--- src/rtl/mux_rr_n.sv ---
// ============================================================================
// mux_rr_n
// ----------------------------------------------------------------------------
// Purpose:
//   N-channel, W-bit registered streaming multiplexer. Several producer
//   channels, each with its own valid/ready handshake, feed one registered
//   output stage. The channel that may transfer each cycle is chosen either
//   by an external select (manual mode) or by a round-robin arbiter that
//   resumes its search one past the last channel it served.
//
// Parameters:
//   WIDTH     data width per channel (>= 1)
//   CHANNELS  number of input channels (power of two, >= 2)
//   SEL_W     channel-index width, derived from CHANNELS
//
// Ports:
//   clk           system clock, all state on the rising edge
//   rst           synchronous, active-high reset
//   mode          0 = manual select via sel, 1 = round-robin
//   sel           channel index used in manual mode
//   in_data       channel c occupies bits [c*WIDTH +: WIDTH]
//   in_valid      per-channel data valid
//   in_ready      per-channel accept (combinational)
//   out_data      registered selected data
//   out_data_bar  complement of out_data (register or constant 0, see below)
//   out_valid     output register holds a word
//   out_ch        index of the channel that supplied out_data
//   out_ready     consumer accepts out_data
//
// Configuration macro:
//   MUX_RR_N_BAR_EN  when defined, out_data_bar is a register loaded with the
//                    complement of the selected word (reset value all-ones).
//                    When undefined, no complement register exists and
//                    out_data_bar is tied to 0.
// ============================================================================
module mux_rr_n #(
    parameter  int WIDTH    = 8,
    parameter  int CHANNELS = 4,
    localparam int SEL_W    = $clog2(CHANNELS)
) (
    input  logic                      clk,
    input  logic                      rst,
    input  logic                      mode,
    input  logic [SEL_W-1:0]          sel,
    input  logic [CHANNELS*WIDTH-1:0] in_data,
    input  logic [CHANNELS-1:0]       in_valid,
    output logic [CHANNELS-1:0]       in_ready,
    output logic [WIDTH-1:0]          out_data,
    output logic [WIDTH-1:0]          out_data_bar,
    output logic                      out_valid,
    output logic [SEL_W-1:0]          out_ch,
    input  logic                      out_ready
);

    // ------------------------------------------------------------------------
    // State
    // ------------------------------------------------------------------------
    logic [WIDTH-1:0] out_data_q,  out_data_d;
    logic             out_valid_q, out_valid_d;
    logic [SEL_W-1:0] out_ch_q,    out_ch_d;
    logic [SEL_W-1:0] ptr_q,       ptr_d;

    // ------------------------------------------------------------------------
    // Channel unpacking
    // ------------------------------------------------------------------------
    logic [WIDTH-1:0] ch_data [CHANNELS];

    generate
        for (genvar gi = 0; gi < CHANNELS; gi++) begin : g_unpack
            assign ch_data[gi] = in_data[gi*WIDTH +: WIDTH];
        end
    endgenerate

    // ------------------------------------------------------------------------
    // Output register load enable: the register may take a new word when it
    // is empty or its current word is being consumed this cycle.
    // ------------------------------------------------------------------------
    logic load;
    assign load = !out_valid_q || out_ready;

    // ------------------------------------------------------------------------
    // Round-robin search. The valid vector is rotated so that position 0 is
    // the channel at ptr; a plain lowest-index priority encode over the
    // rotated vector then yields the offset of the first valid channel at or
    // after ptr. CHANNELS is a power of two, so SEL_W-bit addition wraps
    // modulo CHANNELS by itself.
    // ------------------------------------------------------------------------
    logic [SEL_W-1:0]    rot_idx [CHANNELS];
    logic [CHANNELS-1:0] rot_valid;

    generate
        for (genvar gi = 0; gi < CHANNELS; gi++) begin : g_rotate
            assign rot_idx[gi]   = ptr_q + SEL_W'(gi);
            assign rot_valid[gi] = in_valid[rot_idx[gi]];
        end
    endgenerate

    logic             rr_found;
    logic [SEL_W-1:0] rr_offset;

    always_comb begin
        rr_found  = 1'b0;
        rr_offset = '0;
        for (int k = 0; k < CHANNELS; k++) begin
            if (!rr_found && rot_valid[k]) begin
                rr_found  = 1'b1;
                rr_offset = SEL_W'(k);
            end
        end
    end

    // ------------------------------------------------------------------------
    // Grant selection. Manual mode always grants sel, even when that channel
    // is not valid; in that case the channel sees in_ready but no transfer
    // happens. Round-robin grants nothing when no channel is valid.
    // ------------------------------------------------------------------------
    logic             gnt_any;
    logic [SEL_W-1:0] gnt_idx;

    always_comb begin
        gnt_any = 1'b0;
        gnt_idx = '0;
        if (!mode) begin
            gnt_any = 1'b1;
            gnt_idx = sel;
        end else if (rr_found) begin
            gnt_any = 1'b1;
            gnt_idx = ptr_q + rr_offset;
        end
    end

    // ------------------------------------------------------------------------
    // Handshake. in_ready is held low while rst is asserted so that no
    // producer believes a word was taken by a register that is being cleared.
    // ------------------------------------------------------------------------
    logic accept;
    assign accept = gnt_any && load && !rst;

    generate
        for (genvar gi = 0; gi < CHANNELS; gi++) begin : g_ready
            assign in_ready[gi] = accept && (gnt_idx == SEL_W'(gi));
        end
    endgenerate

    logic             xfer;
    logic [WIDTH-1:0] sel_data;

    assign xfer     = accept && in_valid[gnt_idx];
    assign sel_data = ch_data[gnt_idx];

    // ------------------------------------------------------------------------
    // Next-state logic for the output stage and the round-robin pointer.
    // ------------------------------------------------------------------------
    always_comb begin
        out_data_d  = out_data_q;
        out_valid_d = out_valid_q;
        out_ch_d    = out_ch_q;
        ptr_d       = ptr_q;

        if (load) begin
            if (xfer) begin
                out_data_d  = sel_data;
                out_ch_d    = gnt_idx;
                out_valid_d = 1'b1;
            end else begin
                // Word consumed (or register already empty) and nothing new:
                // drop valid but keep the last data/channel visible.
                out_valid_d = 1'b0;
            end
        end

        // Only arbitrated transfers advance the pointer, so a detour through
        // manual mode resumes round-robin where it left off.
        if (xfer && mode) begin
            ptr_d = gnt_idx + SEL_W'(1);
        end
    end

    always_ff @(posedge clk) begin
        if (rst) begin
            out_data_q  <= '0;
            out_valid_q <= 1'b0;
            out_ch_q    <= '0;
            ptr_q       <= '0;
        end else begin
            out_data_q  <= out_data_d;
            out_valid_q <= out_valid_d;
            out_ch_q    <= out_ch_d;
            ptr_q       <= ptr_d;
        end
    end

    assign out_data  = out_data_q;
    assign out_valid = out_valid_q;
    assign out_ch    = out_ch_q;

    // ------------------------------------------------------------------------
    // Complement output
    // ------------------------------------------------------------------------
`ifdef MUX_RR_N_BAR_EN
    logic [WIDTH-1:0] out_data_bar_q, out_data_bar_d;

    // Loaded under exactly the same condition as out_data, so the two stay
    // exact complements, including across holds and reset (0 / all-ones).
    always_comb begin
        out_data_bar_d = out_data_bar_q;
        if (load && xfer) begin
            out_data_bar_d = ~sel_data;
        end
    end

    always_ff @(posedge clk) begin
        if (rst) begin
            out_data_bar_q <= '1;
        end else begin
            out_data_bar_q <= out_data_bar_d;
        end
    end

    assign out_data_bar = out_data_bar_q;
`else
    assign out_data_bar = '0;
`endif

endmodule

--- config.mk ---
export PLATFORM = ihp-sg13g2
export DESIGN_NAME = mux_rr_n
export DESIGN_NICKNAME = d
export VERILOG_FILES = /design/src/rtl/mux_rr_n.sv
export SDC_FILE = /design/constraint.sdc
export NUM_CORES = 1
export LEC_CHECK = 0
export ABC_AREA = 1
export BUFFER_PORTS_ARGS = -buffer_cell sg13g2_buf_2
export CAP_MARGIN = 20
export CORE_UTILIZATION = 48
export DETAILED_ROUTE_END_ITERATION = 12
export GPL_ROUTABILITY_DRIVEN = 0
export PLACE_DENSITY = 0.79
export SYNTH_ARGS = -nofsm -noshare
export SYNTH_HDL_FRONTEND = slang
export SYNTH_SLANG_ARGS = --single-unit
--- constraint.sdc ---
create_clock -name clk -period 5.3 [get_ports clk]
set_input_delay 1.59 -clock clk [delete_from_list [all_inputs] [get_ports clk]]
set_output_delay 1.59 -clock clk [all_outputs]
set_load 0.01 [all_outputs]
## Yosys cells after proc, flatten, opt, wreduce, memory -nomap -nowiden

Index checks and enable logic that the tools add are counted.

- Order comparisons: 6
- Reductions and logical operators: 19
- Muxes and demuxes: 25
- Add/subtract/negate cells: 5
- Bitwise operators: 1
- Equality and inequality tests: 3

Operators with widths:

| operator | number |
|---|---|
| 8-bit binary-select mux with 2-bit select | 1 |
| 8-bit 2-to-1 mux | 2 |
| 2-bit by 3-bit less-than comparator with 1-bit output (second input constant) | 5 |
| 1-bit 2-to-1 mux | 13 |
| 1-bit logical AND | 11 |
| 1-bit binary-select mux with 2-bit select | 5 |
| 2-bit 2-to-1 mux | 4 |
| 1-bit logical NOT | 5 |
| 2-bit by 1-bit adder with 2-bit output (second input constant) | 2 |
| 2-bit adder (second input constant) | 2 |
| 2-bit equality test (second input constant) | 2 |
| 3-bit >= comparator (second input constant) | 1 |
| 2-bit inverter with 3-bit output | 1 |
| 2-bit adder | 1 |
| 2-bit by 1-bit equality test with 1-bit output (second input constant) | 1 |
| 2-bit logical NOT | 1 |
| 2-bit AND reduction | 1 |
| 1-bit logical OR | 1 |

- Bits of input ports: 42
- Register bits: 13
- Output and inout port bits: 23
- Word-level logic and storage cells: 63

## Longest topological paths before layout

Gate-level depths: netlist of the first run.

- Word-level depth: 19
- Gate-level depth with buffers: 21
- Depth with buffers taken out: 19

## Worst setup path before layout of the first run

No wires, ideal clock.

- Path kind: input to output
- Start point: in in_valid[1]
- End point: out in_ready[0]
- Arrival: 2.550 ns
- Path buffers: 0
- Slack: 1.160 ns
- Stages: 12
- Cells stage by stage: nand2_1 -> nand3_1 -> nand2_1 -> nand2_1 -> nand2_1 -> xnor2_1 -> nand2_1 -> nand3_1 -> nand2_2 -> nor2_2 -> inv_1 -> nor2b_1

- Cells in the longest elaborated chain, start to end: 17

RTL lines:

| element | RTL line | text |
|---|---|---|
| start, declared | 46 | `input logic [CHANNELS-1:0] in_valid,` |
| 1-bit binary-select mux with 2-bit select | 94 | `assign rot_valid[gi] = in_valid[rot_idx[gi]];` |
| 1-bit 2-to-1 mux (not written as such) | 94 |  |
| 1-bit 2-to-1 mux | 105 | `if (!rr_found && rot_valid[k]) begin` |
| 1-bit logical NOT | 105 |  |
| 1-bit logical AND | 105 |  |
| 1-bit 2-to-1 mux | 105 |  |
| 1-bit logical NOT | 105 |  |
| 1-bit logical AND | 105 |  |
| 1-bit 2-to-1 mux | 105 |  |
| 1-bit logical NOT | 105 |  |
| 1-bit logical AND | 105 |  |
| 2-bit 2-to-1 mux or 1-bit 2-to-1 mux (tied branches) | 105 |  |
| 2-bit adder or 1-bit 2-to-1 mux (tied branches) | 128, 126 |  |
| 2-bit 2-to-1 mux or 1-bit 2-to-1 mux (tied branches) | 126, 123 |  |
| 2-bit 2-to-1 mux or 1-bit logical AND (tied branches) | 123, 137 |  |
| 2-bit logical NOT or 1-bit logical AND (tied branches) | 141, 137 |  |
| 1-bit logical AND (*) | 141 | `assign in_ready[gi] = accept && (gnt_idx == SEL_W'(gi));` |
| end, declared | 47 | `output logic [CHANNELS-1:0] in_ready,` |

Every way passes the cells marked *; elsewhere a longest branch is shown, timed or not. The select of a mux whose other input is x is not followed.

## Worst setup path in the final report of the first run

- Start point: in in_valid[1]
- End point: out in_ready[3]

- Cells in the longest elaborated chain, start to end: 17

RTL lines:

| element | RTL line |
|---|---|
| 1-bit binary-select mux with 2-bit select | 94 |
| 1-bit 2-to-1 mux (not written as such) | 94 |
| 1-bit 2-to-1 mux | 105 |
| 1-bit logical NOT | 105 |
| 1-bit logical AND | 105 |
| 1-bit 2-to-1 mux | 105 |
| 1-bit logical NOT | 105 |
| 1-bit logical AND | 105 |
| 1-bit 2-to-1 mux | 105 |
| 1-bit logical NOT | 105 |
| 1-bit logical AND | 105 |
| 2-bit 2-to-1 mux or 1-bit 2-to-1 mux (tied branches) | 105 |
| 2-bit adder or 1-bit 2-to-1 mux (tied branches) | 128, 126 |
| 2-bit 2-to-1 mux or 1-bit 2-to-1 mux (tied branches) | 126, 123 |
| 2-bit 2-to-1 mux or 1-bit logical AND (tied branches) | 123, 137 |
| 2-bit equality test or 1-bit logical AND (tied branches) | 141, 137 |
| 1-bit logical AND (*) | 141 |

Marks and branches as above.

==> flow_summary.toml, run 1 <==
[run_status]
outcome = "finished clean"

[worst_setup_path]
slowest_delay_ns = 0.17
crit_top_cell = "nand2_1"
crit_start = "in_valid[1]"
cp.buffers_inverters = 2
cp-start-kind = "input port"
crit_required_ns = 3.71
rr_startpoint = "ptr_q[0]$_SDFFE_PP0P_"
path_cells = "buf_2 > nand2_1 > nand3_1 > nand2_1 > nand2_1 > nand2_1 > nand2_1 > nand2_1 > nand2_1 > nand3_1 > nand2_2 > nand2_2 > nor2b_1 > buf_2"
worst_path_max_delay_cell = "nand2_2"
path_class = "in -> out"
crit_family = "simple AND/OR/NAND/NOR gates"
arrival_ns = 2.90
critPathMaxFanout = 8
worstSetupEndpointType = "primary output"

[logic_synthesis]
synth-xor-area-share = 0.0188
syn_avg_cell_area_sq_um = 11.0
synth_top_area_cell = "dfrbpq_1"
ys_seq_elements = 13
ys_top_cells_by_area = "dfrbpq_1 (28%), nand2_1 (22%), o21ai_1 (7.8%)"
synth_top_area_frac = 0.275
synth-compound-area-share = 0.109
synthCells = 211
yosys_warnings = 1
muxShareOfSynthArea = 0
synth_cell_types = 23
seq_area_frac_synth = 0.275
synth_comb_area_leader = "simple AND/OR/NAND/NOR gates"
netlist_area_sq_mm = 0.00232
synth_simple_gate_area_frac = 0.439

[clock_network]
cts_hold_buffers = 0
cts.sinks = 13
cts_resized = 0
clkTransAtPathRegs_ns = 0.08
cts_tree = "built"
cts-root-buf = "buf_2"
postCtsSetupBuffers = 0
cts_max_level = 1
cts_made_buffers = 3
worstSkewPairLatency_ns = 0.18
cts_buffer_depth = 2

[global_route]
grt_antenna_before_repair = 0
grt.total_usage = 0.0702
grt_pass1_vias = 1409
grt-ovfl-total = 0
grt_pass1_wl_mm = 8.52
grt_max_degree = 9

[power]
p_per_area_mw_per_mm2 = 110
intPower_uw = 214
p_total_uw = 314
leakagePower_nw = 121
p_sw_uw = 100
combPwrFrac = 0.399
swShare = 0.318
power.share.sequential = 0.493
ir_drop_mv = 1.48
clkPwrFrac = 0.109

[sta]
hold_violations = 0
slew_headroom = 0.911
clock_skew_ns = 0.00885
finalMaxSlewViolations = 0
period_needed_ns = 4.49
tightest_slew_ns = 0.223
rsz0062_at_grt = "no"
fmax_ghz = 0.223
fin_crit_sh = 0.847
setup_tns_ns = 0
setup_viol = 0
drv_fanout = 0

[placement]
io_buffer_count = 56
dpl.hpwl_mm = 4.49

[drt]
viasPerCell = 5.03
vias = 1424
routed_wl_mm = 5.35
dr.pass1.iters = 4
drt_iter0_drc = 84
drt-wirelength-per-cell_um = 18.9
antenna_left = 0
route.detailed.drc = 0

[die]
n_tap_cell = 0
initial_core_util = 0.492
die_h_um = 104
die-area_sq_mm = 0.0109
core_sq_mm = 0.00470
die_w_um = 104
io_pins = 65
num_rows = 18

[hold_path]
hold_path.startpoint = "out_data[6]$_SDFFE_PP0P_"
hp-class = "reg -> reg"

[finish]
fin_nets = 326
area_growth_syn_to_layout_pct = 23.4
n_antenna_cell = 0
drive_gt1_frac = 0.265

[job]
maxCapViolCount = 0
## flip-flops by register name, summed over array words and instances, names as in the netlist
signal and flops:
out_valid 1, out_ch 2, ptr_q 2, out_data 8
## area by class of cell
class	count	area [sq um]
Sequential cell	13	637
Clock buffer	3	27.2
Inverter	30	178
Multi-Input combinational cell	154	1310
Tie cell	21	152
Timing Repair Buffer	61	544
Fill cell	309	1850
Clock inverter	1	5.44
## layout by cell type (no fill, tap or decap), drive strengths merged
master	n
xor2	1
dfrbpq	13
a22oi	4
tiehi	13
nand2	76
nor3	2
a21oi	3
nor2b	19
o21ai	20
xnor2	2
tielo	8
nand3	11
inv	31
buf	64
nand4	2
nor2	14
## kinds of logic after synthesis
logic type,Yosys count
buf+inv,42
simple gates,124
xor+xnor,3
compound gates,27
other cells,2
flops,13
## final timing paths
| path | to | slack [ns] | cells past startpoint |
|---|---|---|---|
| worst min register to register | out_data[6]$_SDFFE_PP0P_ | 0.32 | 2 |
| worst max-delay path | in_ready[3] | 0.81 | 14 |
| worst max register to register | out_data[6]$_SDFFE_PP0P_ | 3.03 | 21 |
| worst min-delay path | out_data[6]$_SDFFE_PP0P_ | 0.32 | 2 |
## metal layers
layer | wire length, um | vias to the layer above | global-route usage | part of all wire
Metal1 | - | 773 | - | -
Metal2 | 2880 | 624 | 0.178 | 0.54
Metal3 | 2380 | 27 | 0.111 | 0.44
Metal4 | 87 | 0 | 0 | 0.016
Metal5 | 0 | - | 0 | 0
## cell usage after synthesis
master,instances
a21oi_1,3
nor2b_1,16
nand2_2,7
nand3_1,11
xnor2_1,2
inv_8,1
tielo,1
a22oi_1,4
buf_1,8
buf_16,1
nand4_1,2
o21ai_1,20
nor2_2,4
tiehi,1
dfrbpq_1,13
buf_8,3
inv_1,28
nor2_1,10
nand2_1,69
nor3_1,2
inv_2,1
nor2b_2,3
xor2_1,1
## power by group through the flow
| stage | combinational [mW] | clock [mW] | sequential (mW) |
|---|---|---|---|
| after floorplan | 0.0917 | 0 | 0.160 |
| after global placement | 0.121 | 0 | 0.158 |
| after detailed placement | 0.123 | 0 | 0.158 |
| after CTS | 0.124 | 0.0359 | 0.155 |
| after global routing | 0.141 | 0.0408 | 0.156 |
| final | 0.125 | 0.0342 | 0.155 |
## worst reg2reg max path, stage by stage (launching register included)
cell and delay, ns:
dfrbpq_1 0.23, buf_1 0.22, inv_8 0.06, nand2_1 0.05, nand2_1 0.06, nand2_1 0.05, nand2_1 0.09, nor2_2 0.09
inv_1 0.06, nor2_2 0.06, nor2_1 0.07, nand2_1 0.05, nor2b_1 0.05, nor2b_1 0.18, nand4_1 0.17, nand2_1 0.07
nor2_1 0.04, nor2b_2 0.15, buf_1 0.19, inv_1 0.10, nand2_1 0.05, a21oi_1 0.06
## metrics by stage
step	utilization	worst slack [ns]	cells	instance area [sq um]	hold WS [ns]
global route	0.607	0.580	283	2860	0.342
floorplan	-	1.16	230	2450	0.302
detailed placement	0.600	0.851	279	2820	0.305
global placement	0.600	0.877	279	2820	0.296
CTS	0.607	0.830	283	2860	0.328
finish	0.607	0.812	283	2860	0.325
Note: power is estimated with default switching activity, not from simulation.
==> run 2: changes to the inputs <==
Clock period 5.3 ns to 4.15 ns, I/O delays scaled along.
==> run 2 against run 1 <==
Sequential cell count is the same. Wire length increased by 0.28%. Setup slack got worse by 0.47 ns. Core utilization stayed put. Hold slack lost 0.0075 ns. Global-route usage about the same. Cell area is the same. Combinational power up 28%. Clock power rose by 29%. Non-clock buffer count did not move. Largest cell class unchanged. Largest power group unchanged.
==> flow_summary.toml, run 2 (synthesized netlist as in run 1, its figures left out) <==
[sta]
rsz0062_at_grt = "no"
setup_tns_ns = 0
finalMaxSlewViolations = 0
setup_viol = 0
fmax_ghz = 0.263
clock_skew_ns = 0.00677
drv_fanout = 0
tightest_slew_ns = 0.232
slew_headroom = 0.908
worst_slack_ns = 0.341
period_needed_ns = 3.81
fin_crit_sh = 0.918
hold_violations = 0

[clock_network]
clkTransAtPathRegs_ns = 0.08
worstSkewPairLatency_ns = 0.18
cts.sinks = 13
cts_buffer_depth = 2
cts_made_buffers = 3
cts_tree = "built"
cts_hold_buffers = 0
cts_resized = 0
postCtsSetupBuffers = 0
cts-root-buf = "buf_2"
cts_max_level = 1

[finish]
area_growth_syn_to_layout_pct = 23.4
fill_cells = 281
largest_register_ffs = 8
multi_input_comb_area_sq_mm = 0.00131
final_core_util = 0.607
final_area_sq_mm = 0.00286
n_antenna_cell = 0
layout_commonest_cell = "nand2_1"
drive_gt1_frac = 0.265
fin_nets = 326
seq_area_sq_um = 637
final_cell_mix = "nand2_1 (69), buf_2 (59), inv_1 (29)"

[global_route]
grt.total_usage = 0.0697
grt_max_degree = 9
grt_antenna_before_repair = 0
grt_pass1_wl_mm = 8.47
grt_pass1_vias = 1417
grt-ovfl-total = 0

[worst_setup_path]
rr_startpoint = "ptr_q[0]$_SDFFE_PP0P_"
timing.rr.end = "out_ch[1]$_SDFFE_PP0P_"
path_class = "in -> out"
crit_required_ns = 2.90
worst_path_max_delay_cell = "nor2_2"
arrival_ns = 2.56
path_cells = "buf_2 > nand2_1 > nand3_1 > nand2_1 > nand2_2 > nand2_2 > nand3_1 > inv_1 > nand2_1 > nand3_1 > nand2_2 > nor2_2 > inv_1 > nor2b_1 > buf_2"
worstSetupEndpointType = "primary output"
rr_worst_depth = 21
critPathMaxFanout = 8
slowest_delay_ns = 0.18
r2r_setup_slack_ns = 1.89
cp-start-kind = "input port"

[power]
p_per_area_mw_per_mm2 = 141
p_total_uw = 402
leakagePower_nw = 128
ir_drop_mv = 1.57

[hold_path]
hold_end = "out_data[6]$_SDFFE_PP0P_"
hold_path.startpoint = "out_data[6]$_SDFFE_PP0P_"
hp-class = "reg -> reg"
holdPathStages = 2

[drt]
viasPerCell = 4.89
drt-wirelength-per-cell_um = 19.0
route.detailed.drc = 0
routed_wl_mm = 5.36
vias = 1383
dr.pass1.iters = 4
antenna_left = 0
drt_iter0_drc = 60

[placement]
place_area_sq_mm = 0.00282
dpl.hpwl_mm = 4.45
io_buffer_count = 56
place_ws_ns = 0.362

[run_status]
outcome = "finished clean"

[die]
die_h_um = 104
die-area_sq_mm = 0.0109
initial_core_util = 0.492
core_sq_mm = 0.00470
n_tap_cell = 0
io_pins = 65
die_w_um = 104
num_rows = 18

[job]
maxCapViolCount = 0
==> run 2: through the flow <==
stage                     std cells  hold slack [ns]
after floorplan                 230            0.302
after global placement          279            0.297
after detailed placement        279            0.297
after CTS                       283            0.321
after global routing            283            0.338
final                           283            0.317
==> run 2: cell type report <==
type	instances	share of cell area
clock buffers	3	0.00953
clock inverters	1	0.00191
inverters	30	0.0623
multi-input cells	154	0.459
flip-flops and latches	13	0.223
tie cells	21	0.0534
repair buffers	61	0.191
==> run 2: power breakdown <==
group,switching [mW],total (mW),internal (mW)
Sequential,0.00685,0.198,0.191
Clock,0.0288,0.0442,0.0154
Combinational,0.0925,0.160,0.0670
Total,0.128,0.402,0.274
==> run 2: worst max-delay path by stage <==
stage / from / end / slack (ns)
floorplan: in_valid[1] / in_ready[0] / 0.70
global placement: in_valid[0] / in_ready[1] / 0.42
detailed placement: in_valid[2] / in_ready[1] / 0.36
CTS: in_valid[2] / in_ready[1] / 0.37
global route: in_valid[2] / in_ready[1] / 0.14
finish: in_valid[1] / in_ready[1] / 0.34
==> run 2: per-layer routing <==
layer   vias up  GRT usage  wire (um)
Metal3       32      0.112       2390
Metal4        0   0.000903        115
Metal5        -          0          0
Metal2      578      0.173       2860
Metal1      773          -          -
==> run 2: worst max-delay path: cells and delay by family <==
kind | cells | cell delay, ns
and+or+nand+nor | 11 | 1.01
buffers and inverters | 4 | 0.33
==> run 3: changes to the inputs <==
--- a/config.mk
+++ b/config.mk
@@ -12,4 +12,5 @@
 export DETAILED_ROUTE_END_ITERATION = 12
 export GPL_ROUTABILITY_DRIVEN = 0
+export GPL_TIMING_DRIVEN = 0
 export PLACE_DENSITY = 0.79
 export SYNTH_ARGS = -nofsm -noshare
==> constraint.sdc (replaced) <==
create_clock -name clk -period 4.15 [get_ports clk]
set_input_delay 0.415 -clock clk [delete_from_list [all_inputs] [get_ports clk]]
set_output_delay 0.415 -clock clk [all_outputs]
set_load 0.01 [all_outputs]
==> run 3 against run 2 <==
First-iteration DRC count increased by 8.3%. Clock-buffer cell count unchanged. Combinational power increased by 10%. Clock power down 6.3%. Clock skew up 0.0014 ns. Sequential power is essentially flat. Register-to-register slack worse by 0.10 ns. Maximum frequency is 49% higher. Largest power group unchanged.
==> flow_summary.toml, run 3 (synthesized netlist as in run 1, its figures left out) <==
[die]
die_h_um = 104
die-area_sq_mm = 0.0109
io_pins = 65
core_sq_mm = 0.00470
num_rows = 18
die_w_um = 104
n_tap_cell = 0
initial_core_util = 0.492

[placement]
dpl.hpwl_mm = 4.56
placed_cells = 291
io_buffer_count = 56
place_ws_ns = 1.81

[drt]
antenna_left = 0
dr.pass1.iters = 4
routed_wl_mm = 5.39
viasPerCell = 4.78
drt_iter0_drc = 65
vias = 1410
drt-wirelength-per-cell_um = 18.3
route.detailed.drc = 0

[finish]
area_growth_syn_to_layout_pct = 30.9
fin_nets = 338
final_core_util = 0.644
n_antenna_cell = 0
finalNonFillerCells = 295
largest_register_ffs = 8
layout_commonest_cell = "nand2_1"
drive_gt1_frac = 0.268
final_cell_mix = "nand2_1 (69), buf_2 (59), inv_1 (29)"

[clock_network]
postCtsSetupBuffers = 0
cts-root-buf = "buf_2"
worstSkewPairLatency_ns = 0.18
cts_hold_buffers = 0
cts_made_buffers = 3
cts_tree = "built"
cts_resized = 0
cts_buffer_depth = 2
clkTransAtPathRegs_ns = 0.08
cts.sinks = 13
cts_max_level = 1

[power]
leakagePower_nw = 117
combPwrFrac = 0.423
intPower_uw = 286
p_per_area_mw_per_mm2 = 137
power.share.sequential = 0.477
p_sw_uw = 128
ir_drop_mv = 0.923
clkPwrFrac = 0.100
swShare = 0.310

[global_route]
grt_pass1_vias = 1514
grt-ovfl-total = 0
grt_antenna_before_repair = 0
grt.total_usage = 0.0705
grt_max_degree = 9
grt_pass1_wl_mm = 8.76

[worst_setup_path]
crit_required_ns = 3.73
arrival_ns = 2.15
cp-start-kind = "register"
path_class = "reg -> out"
critPathMaxFanout = 8
worstSetupEndpointType = "primary output"

[sta]
hold_violations = 0
finalMaxSlewViolations = 0
period_needed_ns = 2.56
rsz0062_at_grt = "no"
setup_tns_ns = 0
drv_fanout = 0
fmax_ghz = 0.391
worst_slack_ns = 1.59
setup_viol = 0
fin_crit_sh = 0.617
tightest_slew_ns = 0.235
slew_headroom = 0.906
clock_skew_ns = 0.00812

[hold_path]
hp-class = "reg -> reg"

[run_status]
outcome = "finished clean"

[job]
maxCapViolCount = 0
## run 3: cell types whose count changed in the layout (fill, tap and decap cells not counted)
cell and change:
buf_1 +8, buf_16 +1, buf_8 +3
## run 3: routing by layer
metal | vias to the layer above | routed length [um] | GRT usage
Metal1 | 805 | - | -
Metal2 | 587 | 2900 | 0.172
Metal3 | 18 | 2420 | 0.117
Metal4 | 0 | 66 | 0
Metal5 | - | 0 | 0
## run 3: power groups by stage
stage	clock network [mW]	registers [mW]	logic (mW)
floorplan	0	0.204	0.117
global placement	0	0.201	0.169
detailed placement	0	0.202	0.175
CTS	0.0434	0.198	0.175
global route	0.0484	0.198	0.197
finish	0.0414	0.198	0.176
## run 3: per-stage QoR
step / power [mW] / area (sq um) / hold WS, ns
6_report: 0.415 / 3030 / 0.318
5_1_grt: 0.444 / 3030 / 0.354
3_3_place_gp: 0.370 / 2960 / 0.296
2_1_floorplan: 0.321 / 2450 / 0.302
3_5_place_dp: 0.377 / 3000 / 0.304
4_1_cts: 0.416 / 3030 / 0.325
## run 3: path summary, 6_finish.rpt
| check | end | startpoint | slack, ns | cells after the start |
|---|---|---|---|---|
| max | in_ready[0] | ptr_q[0]$_SDFFE_PP0P_ | 1.59 | 17 |
| min | out_data[6]$_SDFFE_PP0P_ | out_data[6]$_SDFFE_PP0P_ | 0.32 | 2 |
| max reg2reg | ptr_q[1]$_SDFFE_PP0P_ | ptr_q[0]$_SDFFE_PP0P_ | 1.79 | 20 |
| min reg2reg | out_data[6]$_SDFFE_PP0P_ | out_data[6]$_SDFFE_PP0P_ | 0.32 | 2 |
## run 3: layout make-up
| class | instances | area (sq um) |
|---|---|---|
| buffer | 12 | 174 |
| clock buffer | 3 | 27.2 |
| clock inverter | 1 | 5.44 |
| fill | 289 | 1670 |
| inverter | 30 | 178 |
| multi-input combinational | 154 | 1310 |
| sequential | 13 | 637 |
| tie | 21 | 152 |
| timing repair buffer | 61 | 544 |
## run 3: worst max-delay path, cell delays in order, from the launching register on
cell      delay (ns)
dfrbpq_1        0.23
buf_16          0.09
buf_1           0.21
xor2_1          0.20
nand2_1         0.07
nand2_1         0.06
nand2_2         0.05
nand2_2         0.04
nand3_1         0.14
inv_1           0.06
nand2_1         0.06
nand3_1         0.08
nand2_2         0.14
nor2_2          0.09
buf_1           0.20
inv_1           0.09
nor2b_1         0.07
buf_2           0.10
